### config.mk
export PLATFORM = asap7
export DESIGN_NAME = mask_match_sequencer_flat
export DESIGN_NICKNAME = d
export VERILOG_FILES = /design/src/rtl/mask_match_sequencer_if.sv /design/src/rtl/mask_match_sequencer.sv /design/src/flat_wrapper.sv
export SDC_FILE = /design/constraint.sdc
export NUM_CORES = 1
export LEC_CHECK = 0
export BUFFER_PORTS_ARGS = -buffer_cell BUFx2_ASAP7_75t_R
export CAP_MARGIN = 10
export CORE_ASPECT_RATIO = 0.8
export CORE_MARGIN = 1.2
export CORE_UTILIZATION = 56
export CORNER = TC
export CTS_BUF_LIST = BUFx2_ASAP7_75t_R
export DETAILED_ROUTE_END_ITERATION = 10
export GPL_ROUTABILITY_DRIVEN = 0
export PLACE_DENSITY = 0.83
export SYNTH_ARGS = -nofsm -noshare
export SYNTH_HDL_FRONTEND = slang
export SYNTH_SLANG_ARGS = --single-unit
### constraint.sdc
# times in ps, capacitances in fF
create_clock -name clock -period 300 [get_ports clock]
set_input_delay 75 -clock clock [delete_from_list [all_inputs] [get_ports clock]]
set_output_delay 75 -clock clock [all_outputs]
set_load 2 [all_outputs]
### src/rtl/mask_match_sequencer_if.sv
// Bundle of job, matcher and round-beat signals around mask_match_sequencer.
// slave is the sequencer's view; master is the surrounding logic's view.
interface mask_match_sequencer_if #(
    parameter int unsigned BITMASK_LENGTH = 4,
    parameter int unsigned INDEX_BITWIDTH = 3,
    parameter int unsigned COUNT_BITWIDTH = 3,
    parameter int unsigned TOTAL_BITWIDTH = 4
);
    // Job intake from the sparse-operand buffer
    logic                      in_valid;
    logic                      in_ready;
    logic [BITMASK_LENGTH-1:0] in_bitmask_w;
    logic [BITMASK_LENGTH-1:0] in_bitmask_a;

    // Combinational matcher operands and results
    logic [BITMASK_LENGTH-1:0] mm_bitmask_w;
    logic [BITMASK_LENGTH-1:0] mm_bitmask_a;
    logic [INDEX_BITWIDTH-1:0] mm_start_w;
    logic [INDEX_BITWIDTH-1:0] mm_start_a;
    logic [BITMASK_LENGTH-1:0] mm_sel_w;
    logic [BITMASK_LENGTH-1:0] mm_sel_a;
    logic [COUNT_BITWIDTH-1:0] mm_num;
    logic [INDEX_BITWIDTH-1:0] mm_next_w;
    logic [INDEX_BITWIDTH-1:0] mm_next_a;
    logic                      mm_last;

    // Round beats toward the PE operand fetch
    logic                      out_valid;
    logic                      out_ready;
    logic [BITMASK_LENGTH-1:0] out_sel_w;
    logic [BITMASK_LENGTH-1:0] out_sel_a;
    logic [COUNT_BITWIDTH-1:0] out_num;
    logic                      out_last;
    logic [TOTAL_BITWIDTH-1:0] out_total;
    logic                      out_err;

    modport slave (
        input  in_valid, in_bitmask_w, in_bitmask_a,
        input  mm_sel_w, mm_sel_a, mm_num, mm_next_w, mm_next_a, mm_last,
        input  out_ready,
        output in_ready,
        output mm_bitmask_w, mm_bitmask_a, mm_start_w, mm_start_a,
        output out_valid, out_sel_w, out_sel_a, out_num, out_last, out_total, out_err
    );

    modport master (
        output in_valid, in_bitmask_w, in_bitmask_a,
        output mm_sel_w, mm_sel_a, mm_num, mm_next_w, mm_next_a, mm_last,
        output out_ready,
        input  in_ready,
        input  mm_bitmask_w, mm_bitmask_a, mm_start_w, mm_start_a,
        input  out_valid, out_sel_w, out_sel_a, out_num, out_last, out_total, out_err
    );
endinterface

### src/rtl/mask_match_sequencer.sv
// Walks one weight/activation bitmask pair through a combinational matcher,
// emitting one registered beat per round; the last beat carries the job total.
module mask_match_sequencer #(
    parameter int unsigned BITMASK_LENGTH = 4,
    parameter int unsigned INDEX_BITWIDTH = 3,
    parameter int unsigned COUNT_BITWIDTH = 3,
    parameter int unsigned TOTAL_BITWIDTH = 4
) (
    input  logic                   clock,
    input  logic                   reset,
    mask_match_sequencer_if.slave  bus
);
    localparam logic [INDEX_BITWIDTH-1:0] LAST_ROUND = INDEX_BITWIDTH'(BITMASK_LENGTH - 1);

    typedef enum logic [1:0] {
        S_IDLE    = 2'd0,
        S_EVAL    = 2'd1,
        S_PRESENT = 2'd2
    } state_t;

    state_t                    r_state;
    logic                      r_in_ready;
    logic [BITMASK_LENGTH-1:0] r_mask_w;
    logic [BITMASK_LENGTH-1:0] r_mask_a;
    logic [INDEX_BITWIDTH-1:0] r_start_w;
    logic [INDEX_BITWIDTH-1:0] r_start_a;
    logic [INDEX_BITWIDTH-1:0] r_next_w;
    logic [INDEX_BITWIDTH-1:0] r_next_a;
    logic [INDEX_BITWIDTH-1:0] r_round;
    logic [TOTAL_BITWIDTH-1:0] r_acc;
    logic                      r_out_valid;
    logic [BITMASK_LENGTH-1:0] r_sel_w;
    logic [BITMASK_LENGTH-1:0] r_sel_a;
    logic [COUNT_BITWIDTH-1:0] r_num;
    logic                      r_last;
    logic [TOTAL_BITWIDTH-1:0] r_total;
    logic                      r_err;

    logic                      w_accept;
    logic                      w_handshake;
    logic                      w_stall;
    logic                      w_overrun;
    logic [TOTAL_BITWIDTH-1:0] w_total_next;

    // r_in_ready is only ever set while idle, so it doubles as the IDLE qualifier
    assign w_accept     = r_in_ready & bus.in_valid;
    assign w_handshake  = r_out_valid & bus.out_ready;
    assign w_stall      = (bus.mm_num == '0) & ~bus.mm_last;
    assign w_overrun    = (r_round == LAST_ROUND) & ~bus.mm_last;
    assign w_total_next = r_acc + TOTAL_BITWIDTH'(bus.mm_num);

    always_ff @(posedge clock or posedge reset) begin
        if (reset) begin
            r_state     <= S_IDLE;
            r_in_ready  <= 1'b0;
            r_mask_w    <= '0;
            r_mask_a    <= '0;
            r_start_w   <= '0;
            r_start_a   <= '0;
            r_next_w    <= '0;
            r_next_a    <= '0;
            r_round     <= '0;
            r_acc       <= '0;
            r_out_valid <= 1'b0;
            r_sel_w     <= '0;
            r_sel_a     <= '0;
            r_num       <= '0;
            r_last      <= 1'b0;
            r_total     <= '0;
            r_err       <= 1'b0;
        end else begin
            case (r_state)
                S_IDLE: begin
                    r_in_ready <= 1'b1;
                    if (w_accept) begin
                        r_in_ready <= 1'b0;
                        r_mask_w   <= bus.in_bitmask_w;
                        r_mask_a   <= bus.in_bitmask_a;
                        r_start_w  <= '0;
                        r_start_a  <= '0;
                        r_round    <= '0;
                        r_acc      <= '0;
                        r_state    <= S_EVAL;
                    end
                end
                S_EVAL: begin
                    r_sel_w     <= bus.mm_sel_w;
                    r_sel_a     <= bus.mm_sel_a;
                    r_num       <= bus.mm_num;
                    r_next_w    <= bus.mm_next_w;
                    r_next_a    <= bus.mm_next_a;
                    r_acc       <= w_total_next;
                    r_total     <= w_total_next;
                    r_round     <= r_round + INDEX_BITWIDTH'(1);
                    r_last      <= bus.mm_last | w_stall | w_overrun;
                    r_err       <= w_stall | w_overrun;
                    r_out_valid <= 1'b1;
                    r_state     <= S_PRESENT;
                end
                S_PRESENT: begin
                    // Beat and start indices are frozen until the downstream accepts
                    if (w_handshake) begin
                        r_out_valid <= 1'b0;
                        if (r_last) begin
                            r_in_ready <= 1'b1;
                            r_state    <= S_IDLE;
                        end else begin
                            r_start_w <= r_next_w;
                            r_start_a <= r_next_a;
                            r_state   <= S_EVAL;
                        end
                    end
                end
                default: begin
                    r_state <= S_IDLE;
                end
            endcase
        end
    end

    assign bus.in_ready     = r_in_ready;
    assign bus.mm_bitmask_w = r_mask_w;
    assign bus.mm_bitmask_a = r_mask_a;
    assign bus.mm_start_w   = r_start_w;
    assign bus.mm_start_a   = r_start_a;
    assign bus.out_valid    = r_out_valid;
    assign bus.out_sel_w    = r_sel_w;
    assign bus.out_sel_a    = r_sel_a;
    assign bus.out_num      = r_num;
    assign bus.out_last     = r_last;
    assign bus.out_total    = r_total;
    assign bus.out_err      = r_err;
endmodule

### src/flat_wrapper.sv
// flat-port wrapper written by rule: the top's interface ports become plain ports
module mask_match_sequencer_flat 
#(
    parameter int unsigned BITMASK_LENGTH = 4,
    parameter int unsigned INDEX_BITWIDTH = 3,
    parameter int unsigned COUNT_BITWIDTH = 3,
    parameter int unsigned TOTAL_BITWIDTH = 4
)
  (clock, reset, bus_in_valid, bus_in_bitmask_w, bus_in_bitmask_a, bus_mm_sel_w, bus_mm_sel_a, bus_mm_num, bus_mm_next_w, bus_mm_next_a, bus_mm_last, bus_out_ready, bus_in_ready, bus_mm_bitmask_w, bus_mm_bitmask_a, bus_mm_start_w, bus_mm_start_a, bus_out_valid, bus_out_sel_w, bus_out_sel_a, bus_out_num, bus_out_last, bus_out_total, bus_out_err);
  mask_match_sequencer_if #(.BITMASK_LENGTH(BITMASK_LENGTH), .INDEX_BITWIDTH(INDEX_BITWIDTH), .COUNT_BITWIDTH(COUNT_BITWIDTH), .TOTAL_BITWIDTH(TOTAL_BITWIDTH)) bus_i ();
  input  logic clock;
  input  logic reset;
  input wire logic [$bits(bus_i.in_valid)-1:0] bus_in_valid;
  input wire logic [$bits(bus_i.in_bitmask_w)-1:0] bus_in_bitmask_w;
  input wire logic [$bits(bus_i.in_bitmask_a)-1:0] bus_in_bitmask_a;
  input wire logic [$bits(bus_i.mm_sel_w)-1:0] bus_mm_sel_w;
  input wire logic [$bits(bus_i.mm_sel_a)-1:0] bus_mm_sel_a;
  input wire logic [$bits(bus_i.mm_num)-1:0] bus_mm_num;
  input wire logic [$bits(bus_i.mm_next_w)-1:0] bus_mm_next_w;
  input wire logic [$bits(bus_i.mm_next_a)-1:0] bus_mm_next_a;
  input wire logic [$bits(bus_i.mm_last)-1:0] bus_mm_last;
  input wire logic [$bits(bus_i.out_ready)-1:0] bus_out_ready;
  output wire logic [$bits(bus_i.in_ready)-1:0] bus_in_ready;
  output wire logic [$bits(bus_i.mm_bitmask_w)-1:0] bus_mm_bitmask_w;
  output wire logic [$bits(bus_i.mm_bitmask_a)-1:0] bus_mm_bitmask_a;
  output wire logic [$bits(bus_i.mm_start_w)-1:0] bus_mm_start_w;
  output wire logic [$bits(bus_i.mm_start_a)-1:0] bus_mm_start_a;
  output wire logic [$bits(bus_i.out_valid)-1:0] bus_out_valid;
  output wire logic [$bits(bus_i.out_sel_w)-1:0] bus_out_sel_w;
  output wire logic [$bits(bus_i.out_sel_a)-1:0] bus_out_sel_a;
  output wire logic [$bits(bus_i.out_num)-1:0] bus_out_num;
  output wire logic [$bits(bus_i.out_last)-1:0] bus_out_last;
  output wire logic [$bits(bus_i.out_total)-1:0] bus_out_total;
  output wire logic [$bits(bus_i.out_err)-1:0] bus_out_err;
  assign bus_i.in_valid = bus_in_valid;
  assign bus_i.in_bitmask_w = bus_in_bitmask_w;
  assign bus_i.in_bitmask_a = bus_in_bitmask_a;
  assign bus_i.mm_sel_w = bus_mm_sel_w;
  assign bus_i.mm_sel_a = bus_mm_sel_a;
  assign bus_i.mm_num = bus_mm_num;
  assign bus_i.mm_next_w = bus_mm_next_w;
  assign bus_i.mm_next_a = bus_mm_next_a;
  assign bus_i.mm_last = bus_mm_last;
  assign bus_i.out_ready = bus_out_ready;
  assign bus_in_ready = bus_i.in_ready;
  assign bus_mm_bitmask_w = bus_i.mm_bitmask_w;
  assign bus_mm_bitmask_a = bus_i.mm_bitmask_a;
  assign bus_mm_start_w = bus_i.mm_start_w;
  assign bus_mm_start_a = bus_i.mm_start_a;
  assign bus_out_valid = bus_i.out_valid;
  assign bus_out_sel_w = bus_i.out_sel_w;
  assign bus_out_sel_a = bus_i.out_sel_a;
  assign bus_out_num = bus_i.out_num;
  assign bus_out_last = bus_i.out_last;
  assign bus_out_total = bus_i.out_total;
  assign bus_out_err = bus_i.out_err;
  mask_match_sequencer #(.BITMASK_LENGTH(BITMASK_LENGTH), .INDEX_BITWIDTH(INDEX_BITWIDTH), .COUNT_BITWIDTH(COUNT_BITWIDTH), .TOTAL_BITWIDTH(TOTAL_BITWIDTH)) u_core (.clock(clock), .reset(reset), .bus(bus_i));
endmodule
==> summary.md, run 1 <==
| Metric | Value |
|---|---|
| Outcome | `finished clean` |
| Drt wl/cell | `1.656 µm` |
| Crit-path max FO | `12` |
| Critical-path top delay cell | `DFFASRHQNx1` |
| Root buffer cell | `BUFx2` |
| Layout Cells excl Fill | `387` |
| Crit path top cell by count | `OR3x1` |
| Fin Clk Skew | `6.344 ps` |
| Reg-to-Reg Start | `u_core.r_state[1]` |
| Clock slew at reported path FFs | `44 ps` |
| CP Buf/Inv Count | `1` |
| Final hold violations | `0` |
| PostCTS Resize Cnt | `0` |
| Via density | `6.243` |
| Die ar. | `103.7 µm²` |
| Nature of the critical path endpoint | `flip-flop` |
| Core area | `58.32 µm²` |
| M3 wire len | `300 µm` |
| Fill count | `325` |
| Clk Latency, worst-skew pair | `57 ps` |
| Die height | `9.351 µm` |
| Vias in the first global route | `2303` |
| # Max-Cap Violations | `0` |
| Share of cells above drive strength 1 | `35.91%` |
| Final cycle utilization of the critical path | `88.80%` |
| Hold path startpoint | `bus_in_bitmask_a[1]` |
| CTS tree | `built` |
| Pwr dens | `23000 mW/mm²` |
| Synth unique cells | `29` |
| Synth top area cells | `DFFASRHQNx1 (54%), OA21x2 (9.1%), INVx1 (5.7%)` |
| Post-synth top area share | `53.79%` |
| Synth async-reset ratio | `100.0%` |
| First-pass DRT Iterations | `3` |
| CTS Hold Buffers Added | `0` |
| Port Buffers | `62` |
| Worst-path cell chain | `NAND2x1, BUFx6f, OR3x1, NOR2x1, OR3x1` |
| Nets@finish | `367` |
| Vias | `2416` |
| # clock sinks | `48` |
| Crit. Startpoint | `u_core.r_state[1]` |
| Initial Utilization | `58.00%` |
| Setup ws final | `33.59 ps` |
| GRT Residual Overflow | `0` |
| Achievable frequency | `3754 MHz` |
| Post-CTS Setup Bufs | `0` |
| 1st-iter DRT viols | `74` |
| TNS Setup | `0 ps` |
| Hold crit path type | `in -> reg` |
| DR DRC count | `0` |
| Placed insts | `379` |
| Util after Layout | `71.50%` |
| Fin. max-slew vios | `0` |
| Setup violations, final | `0` |
| Worst path max stage delay | `96 ps` |
| Placement Setup Slack | `26.19 ps` |
| Register area | `18.20 µm²` |
| Antenna fix cells | `0` |
| P&R area growth vs syn | `23.27%` |
| Global-route wire length before repair | `1064 µm` |
| Crit path time final | `266.4 ps` |
| Routed wire length | `641 µm` |
| WL M2 | `219 µm` |
| Num rows | `25` |
| RSZ-0062 raised after global routing | `false` |
| Worst EP required | `340 ps` |
| Antenna Violating Nets Remaining | `0` |
| Sequential area share after synthesis | `53.79%` |
| Post-DP HPWL | `485 µm` |
| Worst Setup Start Kind | `flip-flop` |
| WL M4 | `86 µm` |
| Total GRT Usage | `7.916%` |
| FF+latch count, synth | `48` |
| Largest area contributor in the netlist | `DFFASRHQNx1` |
| Multi-input gate area | `12.15 µm²` |
| Hold Slack | `30.83 ps` |
| Crit path DAT | `306 ps` |
| CP delay by family, top | `simple AND/OR/NAND/NOR gates` |
| CTS buffer count | `5` |
| Clock Path Buffers | `2` |
| IO Pins | `63` |
| Ys flop type | `DFFASRHQNx1` |
| Worst slew pin tran | `146.1 ps` |
| Slew margin rel. | `54.35%` |
| VDD IR max | `7038 µV` |
| Post-synthesis cell count | `228` |
| # H-tree levels | `2` |
| Critical path class | `reg -> reg` |
| Avg Cell Area, Syn | `0.1484 µm²` |
| Post-synth top cells | `DFFASRHQNx1 (48), INVx1 (44), OA21x2 (30)` |
| Max Used Layer | `M5` |
| Static Leak | `27.12 nW` |
| Cell area after synthesis | `33.83 µm²` |
| DIE WIDTH | `11.09 µm` |
| Largest net degree at the start of global routing | `49` |
| Cell with the most instances after synthesis | `DFFASRHQNx1` |
| Synth warnings | `1` |
[cell families (layout without fill, tap and decap cells)]
logic type | after synthesis | in the layout | share of synthesized area [%]
AO/OA/AOI/OAI | 65 | 65 | 20.69
other | 1 | 48 | 0.1293
XOR/XNOR | 2 | 2 | 0.9483
AND/OR/NAND/NOR | 50 | 50 | 13.28
buffers and inverters | 60 | 122 | 10.17
flip-flops | 48 | 48 | 53.79
adder cells (fa/ha/maj) | 2 | 2 | 0.9914
[through the flow]
| step | cell area, µm² | power (mW) |
|---|---|---|
| final | 41.70 | 0.9592 |
| after global routing | 41.70 | 0.9998 |
| after CTS | 41.70 | 0.9642 |
| after detailed placement | 41.12 | 0.8858 |
| after global placement | 41.12 | 0.8770 |
| after floorplan | 35.88 | 0.7876 |
[sequential cells by signal, indices dropped and copies added, names as in the netlist, 4 cells and up]
signal                   cells
u_core.bus.mm_bitmask_a      4
u_core.bus.out_sel_w         4
u_core.r_acc                 4
u_core.bus.out_sel_a         4
u_core.bus.out_total         4
u_core.bus.mm_bitmask_w      4
[per-layer routing]
metal / vias to the layer above / GRT usage, %
M2: 1293 / 17.62
M5: 0 / 3.082
M7: - / 0
M4: 38 / 2.868
M3: 179 / 15.29
M6: 0 / 0
M1: 906 / -
[where the power goes]
part	internal [mW]	switching, mW	leakage, nW
Clock	0.0211	0.0610	0.571
Combinational	0.246	0.252	18.1
Sequential	0.319	0.0604	8.47
Total	0.586	0.373	27.1
[area by class of cell]
class	instances	area share [%]
Clock buffer	5	0.8741
Clock inverter	3	0.5245
Inverter	46	5.070
Multi-Input combinational cell	119	29.13
Sequential cell	48	43.64
Tap cell	50	3.497
Tie cell	48	5.035
Timing Repair Buffer	68	12.24
[path summary, 6_finish.rpt]
check                                             end  slack [ps]  cells past startpoint
max                                   u_core.r_acc[3]          34                      5
min                        u_core.bus.mm_bitmask_a[1]          31                      2
max reg2reg                           u_core.r_acc[3]          34                      5
min reg2reg                  u_core.bus.mm_start_a[1]          52                      1
max in group asynchronous          u_core.r_next_a[2]         203                      3
min in group asynchronous  u_core.bus.mm_bitmask_a[1]          53                      3
[placed cells by master (no fill, tap or decap), types with 3 or more instances in the layout]
master       synthesis  final
AND2x2               4      4
AND3x1               9      9
AO21x1              17     17
BUFx2                8     67
BUFx3                2      5
DFFASRHQNx1         48     48
INVx1               44     43
INVx2                0      3
NAND2x1             14     14
OA211x2              3      3
OA21x2              30     30
OAI21x1              3      3
OAI22x1              6      6
OR3x1               16     16
TIEHIx1              1     48
No activity file was read; power rests on OpenSTA's default activity.
==> run 2: changes to the inputs <==
--- a/config.mk
+++ b/config.mk
@@ -14,6 +14,7 @@
 export CTS_BUF_LIST = BUFx2_ASAP7_75t_R
 export DETAILED_ROUTE_END_ITERATION = 10
 export GPL_ROUTABILITY_DRIVEN = 0
+export MAX_ROUTING_LAYER = M5
 export PLACE_DENSITY = 0.83
 export SYNTH_ARGS = -nofsm -noshare
 export SYNTH_HDL_FRONTEND = slang
==> run 2 against run 1 <==
Hold slack lost 3.2 ps. Power increased by 0.31%. Register-to-register slack barely moved. Flip-flop and latch count did not move. Combinational power hardly changed. Non-clock buffer count unchanged. Clock skew up 0.26 ps. Cell count did not move. Routed wire length is 1.1% higher. Sequential share of layout area about the same. Via count is 0.37% higher. Worst setup slack got worse by 0.23 ps.
==> summary.md, run 2 (synthesized netlist as in run 1, its figures left out) <==
| Metric | Value |
|---|---|
| Outcome | `finished clean (unchanged)` |
| P&R area growth vs syn | `23.32% (was 23.27%)` |
| PostCTS Resize Cnt | `0 (unchanged)` |
| Worst EP required | `341 ps (was 340 ps)` |
| Worst Setup Start Kind | `flip-flop (unchanged)` |
| 1st-iter DRT viols | `39 (was 74)` |
| TNS Setup | `0 ps (unchanged)` |
| First-pass DRT Iterations | `2 (was 3)` |
| Post-CTS Setup Bufs | `0 (unchanged)` |
| # clock sinks | `48 (unchanged)` |
| Register area | `18.20 µm² (unchanged)` |
| Commonest cells after routing, fill and taps aside | `BUFx2 (67), DFFASRHQNx1 (48), TIEHIx1 (48) (unchanged)` |
| Crit-path max FO | `12 (unchanged)` |
| Nature of the critical path endpoint | `flip-flop (unchanged)` |
| Vias in the first global route | `2287 (was 2303)` |
| Part of the power in combinational logic | `51.8% (was 51.9%)` |
| DR DRC count | `0 (unchanged)` |
| Crit path DAT | `308 ps (was 306 ps)` |
| CTS buffer count | `5 (unchanged)` |
| Hold crit path type | `in -> reg (unchanged)` |
| Largest net degree at the start of global routing | `49 (unchanged)` |
| Drt wl/cell | `1.674 µm (was 1.656 µm)` |
| DIE WIDTH | `11.09 µm (unchanged)` |
| # Max-Cap Violations | `0 (unchanged)` |
| Root buffer cell | `BUFx2 (unchanged)` |
| Nets@finish | `367 (unchanged)` |
| Critical path class | `reg -> reg (unchanged)` |
| Setup violations, final | `0 (unchanged)` |
| Most common cell after layout, fill and taps aside | `BUFx2 (unchanged)` |
| Vias | `2425 (was 2416)` |
| Pwr dens | `23070 mW/mm² (was 23000 mW/mm²)` |
| Die height | `9.351 µm (unchanged)` |
| Placed cell areas | `41.12 µm² (unchanged)` |
| VDD IR max | `6656 µV (was 7038 µV)` |
| Total GRT Usage | `10.37% (was 7.916%)` |
| Static Leak | `27.14 nW (was 27.12 nW)` |
| CTS tree | `built (unchanged)` |
| Antenna fix cells | `0 (unchanged)` |
| Fill count | `300 (was 325)` |
| Total power | `962.2 µW (was 959.2 µW)` |
| Share of cells above drive strength 1 | `35.91% (unchanged)` |
| Clock slew at reported path FFs | `47 ps (was 44 ps)` |
| Port Buffers | `62 (unchanged)` |
| Achievable frequency | `3750 MHz (was 3754 MHz)` |
| Final hold violations | `0 (unchanged)` |
| GRT Residual Overflow | `0 (unchanged)` |
| Pint | `586.6 µW (was 586.1 µW)` |
| Clock power share | `8.8% (was 8.6%)` |
| Switch share | `39.03% (was 38.90%)` |
| Core area | `58.32 µm² (unchanged)` |
| RSZ-0062 raised after global routing | `false (unchanged)` |
| Crit path time final | `266.6 ps (was 266.4 ps)` |
| Fin Clk Skew | `6.607 ps (was 6.344 ps)` |
| Routed wire length | `648 µm (was 641 µm)` |
| Final cycle utilization of the critical path | `88.88% (was 88.80%)` |
| # H-tree levels | `2 (unchanged)` |
| Slew margin rel. | `53.51% (was 54.35%)` |
| Die ar. | `103.7 µm² (unchanged)` |
| Antenna Violating Nets Remaining | `0 (unchanged)` |
| Global-route wire length before repair | `1069 µm (was 1064 µm)` |
| Clock Path Buffers | `2 (unchanged)` |
| IO Pins | `63 (unchanged)` |
| Placement Setup Slack | `26.38 ps (was 26.19 ps)` |
| Via density | `6.266 (was 6.243)` |
| Post-DP HPWL | `484.7 µm (was 485 µm)` |
| Fin. max-slew vios | `0 (unchanged)` |
| Clk Latency, worst-skew pair | `58 ps (was 57 ps)` |
| Initial Utilization | `58.00% (unchanged)` |
| Num rows | `25 (unchanged)` |
| Worst slew pin tran | `148.8 ps (was 146.1 ps)` |
| Net Sw Power | `375.5 µW (was 373.1 µW)` |
| Fin area | `41.71 µm² (was 41.70 µm²)` |
| CTS Hold Buffers Added | `0 (unchanged)` |
| Seq pwr share | `39.4% (was 39.5%)` |
| Setup ws final | `33.36 ps (was 33.59 ps)` |
| Multi-input gate area | `12.15 µm² (unchanged)` |
run 2: final cells by class:
class	count	area share [%]
tie	48	5.033
inverter	46	5.068
tap	50	3.495
clock buffer	5	0.8738
timing repair buffer	68	12.23
sequential	48	43.62
multi-input combinational	119	29.12
clock inverter	3	0.5592
run 2: critical path, stage by stage (launching register included):
cell	delay, ps
DFFASRHQNx1	97
NAND2x1	51
BUFx6f	39
OR3x1	33
NOR2x1	11
OR3x1	17
run 2: layer usage:
layer / up-vias / part of all wire [%] / GRT usage, % / wire length, µm
M7: - / 0 / - / 0
M6: 0 / 0 / - / 0
M5: 0 / 6.0 / 3.731 / 39
M4: 45 / 12 / 2.713 / 79
M3: 189 / 46 / 14.57 / 298
M2: 1285 / 35 / 18.35 / 230
M1: 906 / - / - / -
run 2: path summary, 6_finish.rpt:
check                                         from                    endpoint  slack, ps  cells after the start
worst max-delay path             u_core.r_state[1]             u_core.r_acc[3]         33                      5
worst min-delay path              bus_mm_next_w[0]          u_core.r_next_w[0]         28                      2
worst max register to register   u_core.r_state[1]             u_core.r_acc[3]         33                      5
worst min register to register  u_core.bus.out_err          u_core.bus.out_err         54                      1
max in group asynchronous                    reset  u_core.bus.mm_bitmask_w[1]        206                      3
min in group asynchronous                    reset  u_core.bus.mm_bitmask_a[1]         51                      3
run 2: through the flow:
| step | hold WS [ps] | cells | utilization [%] |
|---|---|---|---|
| after floorplan | 54.75 | 275 | - |
| after global placement | 56.66 | 379 | 70.50 |
| after detailed placement | 57.92 | 379 | 70.50 |
| after CTS | 27.71 | 387 | 71.53 |
| after global routing | 22.99 | 387 | 71.53 |
| final | 27.64 | 387 | 71.53 |
run 2: power by group through the flow:
stage | logic, mW | clock network (mW) | registers [mW]
floorplan | 0.413 | 0 | 0.375
global placement | 0.492 | 0 | 0.385
detailed placement | 0.499 | 0 | 0.387
CTS | 0.501 | 0.0864 | 0.379
global route | 0.527 | 0.0913 | 0.385
finish | 0.498 | 0.0847 | 0.379
==> run 3: changes to the inputs <==
--- a/config.mk
+++ b/config.mk
@@ -9,13 +9,13 @@
 export CAP_MARGIN = 10
 export CORE_ASPECT_RATIO = 0.8
 export CORE_MARGIN = 1.2
-export CORE_UTILIZATION = 56
+export CORE_UTILIZATION = 60
 export CORNER = TC
 export CTS_BUF_LIST = BUFx2_ASAP7_75t_R
 export DETAILED_ROUTE_END_ITERATION = 10
 export GPL_ROUTABILITY_DRIVEN = 0
 export MAX_ROUTING_LAYER = M5
-export PLACE_DENSITY = 0.83
+export PLACE_DENSITY = 0.88
 export SYNTH_ARGS = -nofsm -noshare
 export SYNTH_HDL_FRONTEND = slang
 export SYNTH_SLANG_ARGS = --single-unit
==> constraint.sdc (replaced) <==
# times in ps, capacitances in fF
create_clock -name clock -period 340 [get_ports clock]
set_input_delay 85 -clock clock [delete_from_list [all_inputs] [get_ports clock]]
set_output_delay 85 -clock clock [all_outputs]
set_load 2 [all_outputs]
==> run 3 against run 2 <==
Die area fell by 5.1%. Critical path depth is 1 lower. Highest routed layer unchanged. Utilization up 5.4 points. Largest power group unchanged. Sequential share of layout area grew 0.29 points. Combinational power shrank 13%. Critical endpoint is now u_core.bus.mm_start_w[0]. Via count decreased by 0.66%. Power decreased by 12%. Cell area fell by 0.66%. Clock power down 9.1%. Non-clock buffer count down 2. First-iteration DRC count up 72%.
==> summary.md, run 3 (synthesized netlist as in run 1, its figures left out) <==
| Metric | Value |
|---|---|
| Outcome | `finished clean (unchanged)` |
| Fin Clk Skew | `6.032 ps (was 6.607 ps)` |
| Worst Setup Start Kind | `flip-flop (unchanged)` |
| Grt M2 use | `19.58% (was 18.35%)` |
| Placed insts | `375 (was 379)` |
| VDD IR max | `5276 µV (was 6656 µV)` |
| Final hold violations | `0 (unchanged)` |
| # H-tree levels | `2 (unchanged)` |
| First-pass DRT Iterations | `3 (was 2)` |
| Clock slew at reported path FFs | `45 ps (was 47 ps)` |
| Reg2Reg Depth | `4 (was 5)` |
| Hold crit path type | `in -> reg (unchanged)` |
| Drt wl/cell | `1.681 µm (was 1.674 µm)` |
| Global-route wire length before repair | `1051 µm (was 1069 µm)` |
| Final cycle utilization of the critical path | `79.11% (was 88.88%)` |
| CTS Hold Buffers Added | `0 (unchanged)` |
| Static Leak | `26.77 nW (was 27.14 nW)` |
| Worst slew pin tran | `210.8 ps (was 148.8 ps)` |
| Post-CTS Setup Bufs | `0 (unchanged)` |
| # clock sinks | `48 (unchanged)` |
| Die ar. | `98.39 µm² (was 103.7 µm²)` |
| Crit-path max FO | `10 (was 12)` |
| Crit path DAT | `321 ps (was 308 ps)` |
| Largest net degree at the start of global routing | `49 (unchanged)` |
| Total GRT Usage | `11.07% (was 10.37%)` |
| IO Pins | `63 (unchanged)` |
| Num rows | `24 (was 25)` |
| DIE WIDTH | `10.79 µm (was 11.09 µm)` |
| Hold path startpoint | `bus_in_bitmask_a[0] (was bus_mm_next_w[0])` |
| Post-DP HPWL | `481.6 µm (was 484.7 µm)` |
| CTS tree | `built (unchanged)` |
| Port Buffers | `62 (unchanged)` |
| Via density | `6.290 (was 6.266)` |
| M3 GRT Util | `16.38% (was 14.57%)` |
| Setup violations, final | `0 (unchanged)` |
| Vias | `2409 (was 2425)` |
| Critical Path End | `u_core.bus.mm_start_w[0] (was u_core.r_acc[3])` |
| FF-to-FF End | `u_core.bus.mm_start_w[0] (was u_core.r_acc[3])` |
| Most common cell after layout, fill and taps aside | `BUFx2 (unchanged)` |
| P&R area growth vs syn | `22.50% (was 23.32%)` |
| Initial Utilization | `62.77% (was 58.00%)` |
| Antenna Violating Nets Remaining | `0 (unchanged)` |
| Achievable frequency | `3718 MHz (was 3750 MHz)` |
| Die height | `9.115 µm (was 9.351 µm)` |
| Total power | `847.1 µW (was 962.2 µW)` |
| Nets@finish | `365 (was 367)` |
| Crit. Startpoint | `u_core.r_state[1] (unchanged)` |
| Critical path class | `reg -> reg (unchanged)` |
| Fin. max-slew vios | `0 (unchanged)` |
| 1st-iter DRT viols | `67 (was 39)` |
| Clk Latency, worst-skew pair | `57 ps (was 58 ps)` |
| Fin area | `41.44 µm² (was 41.71 µm²)` |
| Placed cell areas | `40.82 µm² (was 41.12 µm²)` |
| Routed wire length | `644 µm (was 648 µm)` |
| Pwr dens | `20440 mW/mm² (was 23070 mW/mm²)` |
| Gr busiest metal | `M2 (unchanged)` |
| Share of cells above drive strength 1 | `35.52% (was 35.91%)` |
| Core area | `53.89 µm² (was 58.32 µm²)` |
| M4 usage | `2.557% (was 2.713%)` |
| PostCTS Resize Cnt | `0 (unchanged)` |
| TNS Setup | `0 ps (unchanged)` |
| Reg-to-Reg Start | `u_core.r_state[1] (unchanged)` |
| Crit path time final | `269.0 ps (was 266.6 ps)` |
| Root buffer cell | `BUFx2 (unchanged)` |
| Vias in the first global route | `2246 (was 2287)` |
| Layout Cells excl Fill | `383 (was 387)` |
| Hold Slack | `40.05 ps (was 27.64 ps)` |
| GRT Residual Overflow | `0 (unchanged)` |
| Nature of the critical path endpoint | `flip-flop (unchanged)` |
| Worst EP required | `392 ps (was 341 ps)` |
| Antenna fix cells | `0 (unchanged)` |
| CTS buffer count | `5 (unchanged)` |
| Clock Path Buffers | `2 (unchanged)` |
| Commonest cells after routing, fill and taps aside | `BUFx2 (69), DFFASRHQNx1 (48), TIEHIx1 (48) (was BUFx2 (67), DFFASRHQNx1 (48), TIEHIx1 (48))` |
| RSZ-0062 raised after global routing | `false (unchanged)` |
| Slew margin rel. | `34.12% (was 53.51%)` |
| DR DRC count | `0 (unchanged)` |
| # Max-Cap Violations | `0 (unchanged)` |
| Slack of the worst reg-to-reg path | `71 ps (was 33 ps)` |
[run 3: changes by cell type in the layout (fill, tap and decap cells not counted), sizes merged]
cell	previous run	this run
INV	49	47
[run 3: metrics by stage]
step                utilization [%]  setup slack (ps)
floorplan                         -             87.81
detailed placement            75.76             58.61
global placement              75.76             59.60
global route                  76.89             58.07
finish                        76.89             71.02
CTS                           76.89             70.95
[run 3: how the worst min path moves through the flow]
stage | end | slack [ps] | depth (start not counted)
floorplan | u_core.bus.out_err | 55 | 1
global route | u_core.r_next_a[0] | 37 | 2
finish | u_core.bus.mm_bitmask_a[0] | 40 | 2
CTS | u_core.r_next_a[1] | 41 | 2
detailed placement | u_core.bus.out_err | 58 | 1
global placement | u_core.bus.out_err | 57 | 1
[run 3: layout make-up]
type / count / area [µm²]
fillers: 269 / 12.45
flip-flops and latches: 48 / 18.20
multi-input cells: 119 / 12.15
well taps: 48 / 1.400
inverters: 46 / 2.114
clock inverters: 1 / 0.1021
tie cells: 48 / 2.100
repair buffers: 66 / 4.870
clock buffers: 7 / 0.5103
[run 3: where the power goes]
part           total, mW  leakage, nW  switching (mW)  internal, mW
combinational      0.435         17.7           0.221         0.214
clock             0.0770        0.605          0.0543        0.0227
sequential         0.335         8.47          0.0536         0.281
[run 3: worst max-delay path, stage by stage (launching register included)]
cell,delay [ps]
DFFASRHQNx1,96
AND3x1,65
AO21x1,27
AND3x1,52
OAI22x1,23
[run 3: per-layer routing]
layer  routed length (µm)  vias up  share of wire, %
M7                      0        -                 0
M6                      0        0                 0
M5                     36        0               5.6
M4                     82       41                13
M3                    304      171                47
M2                    221     1295                34
M1                      -      902                 -
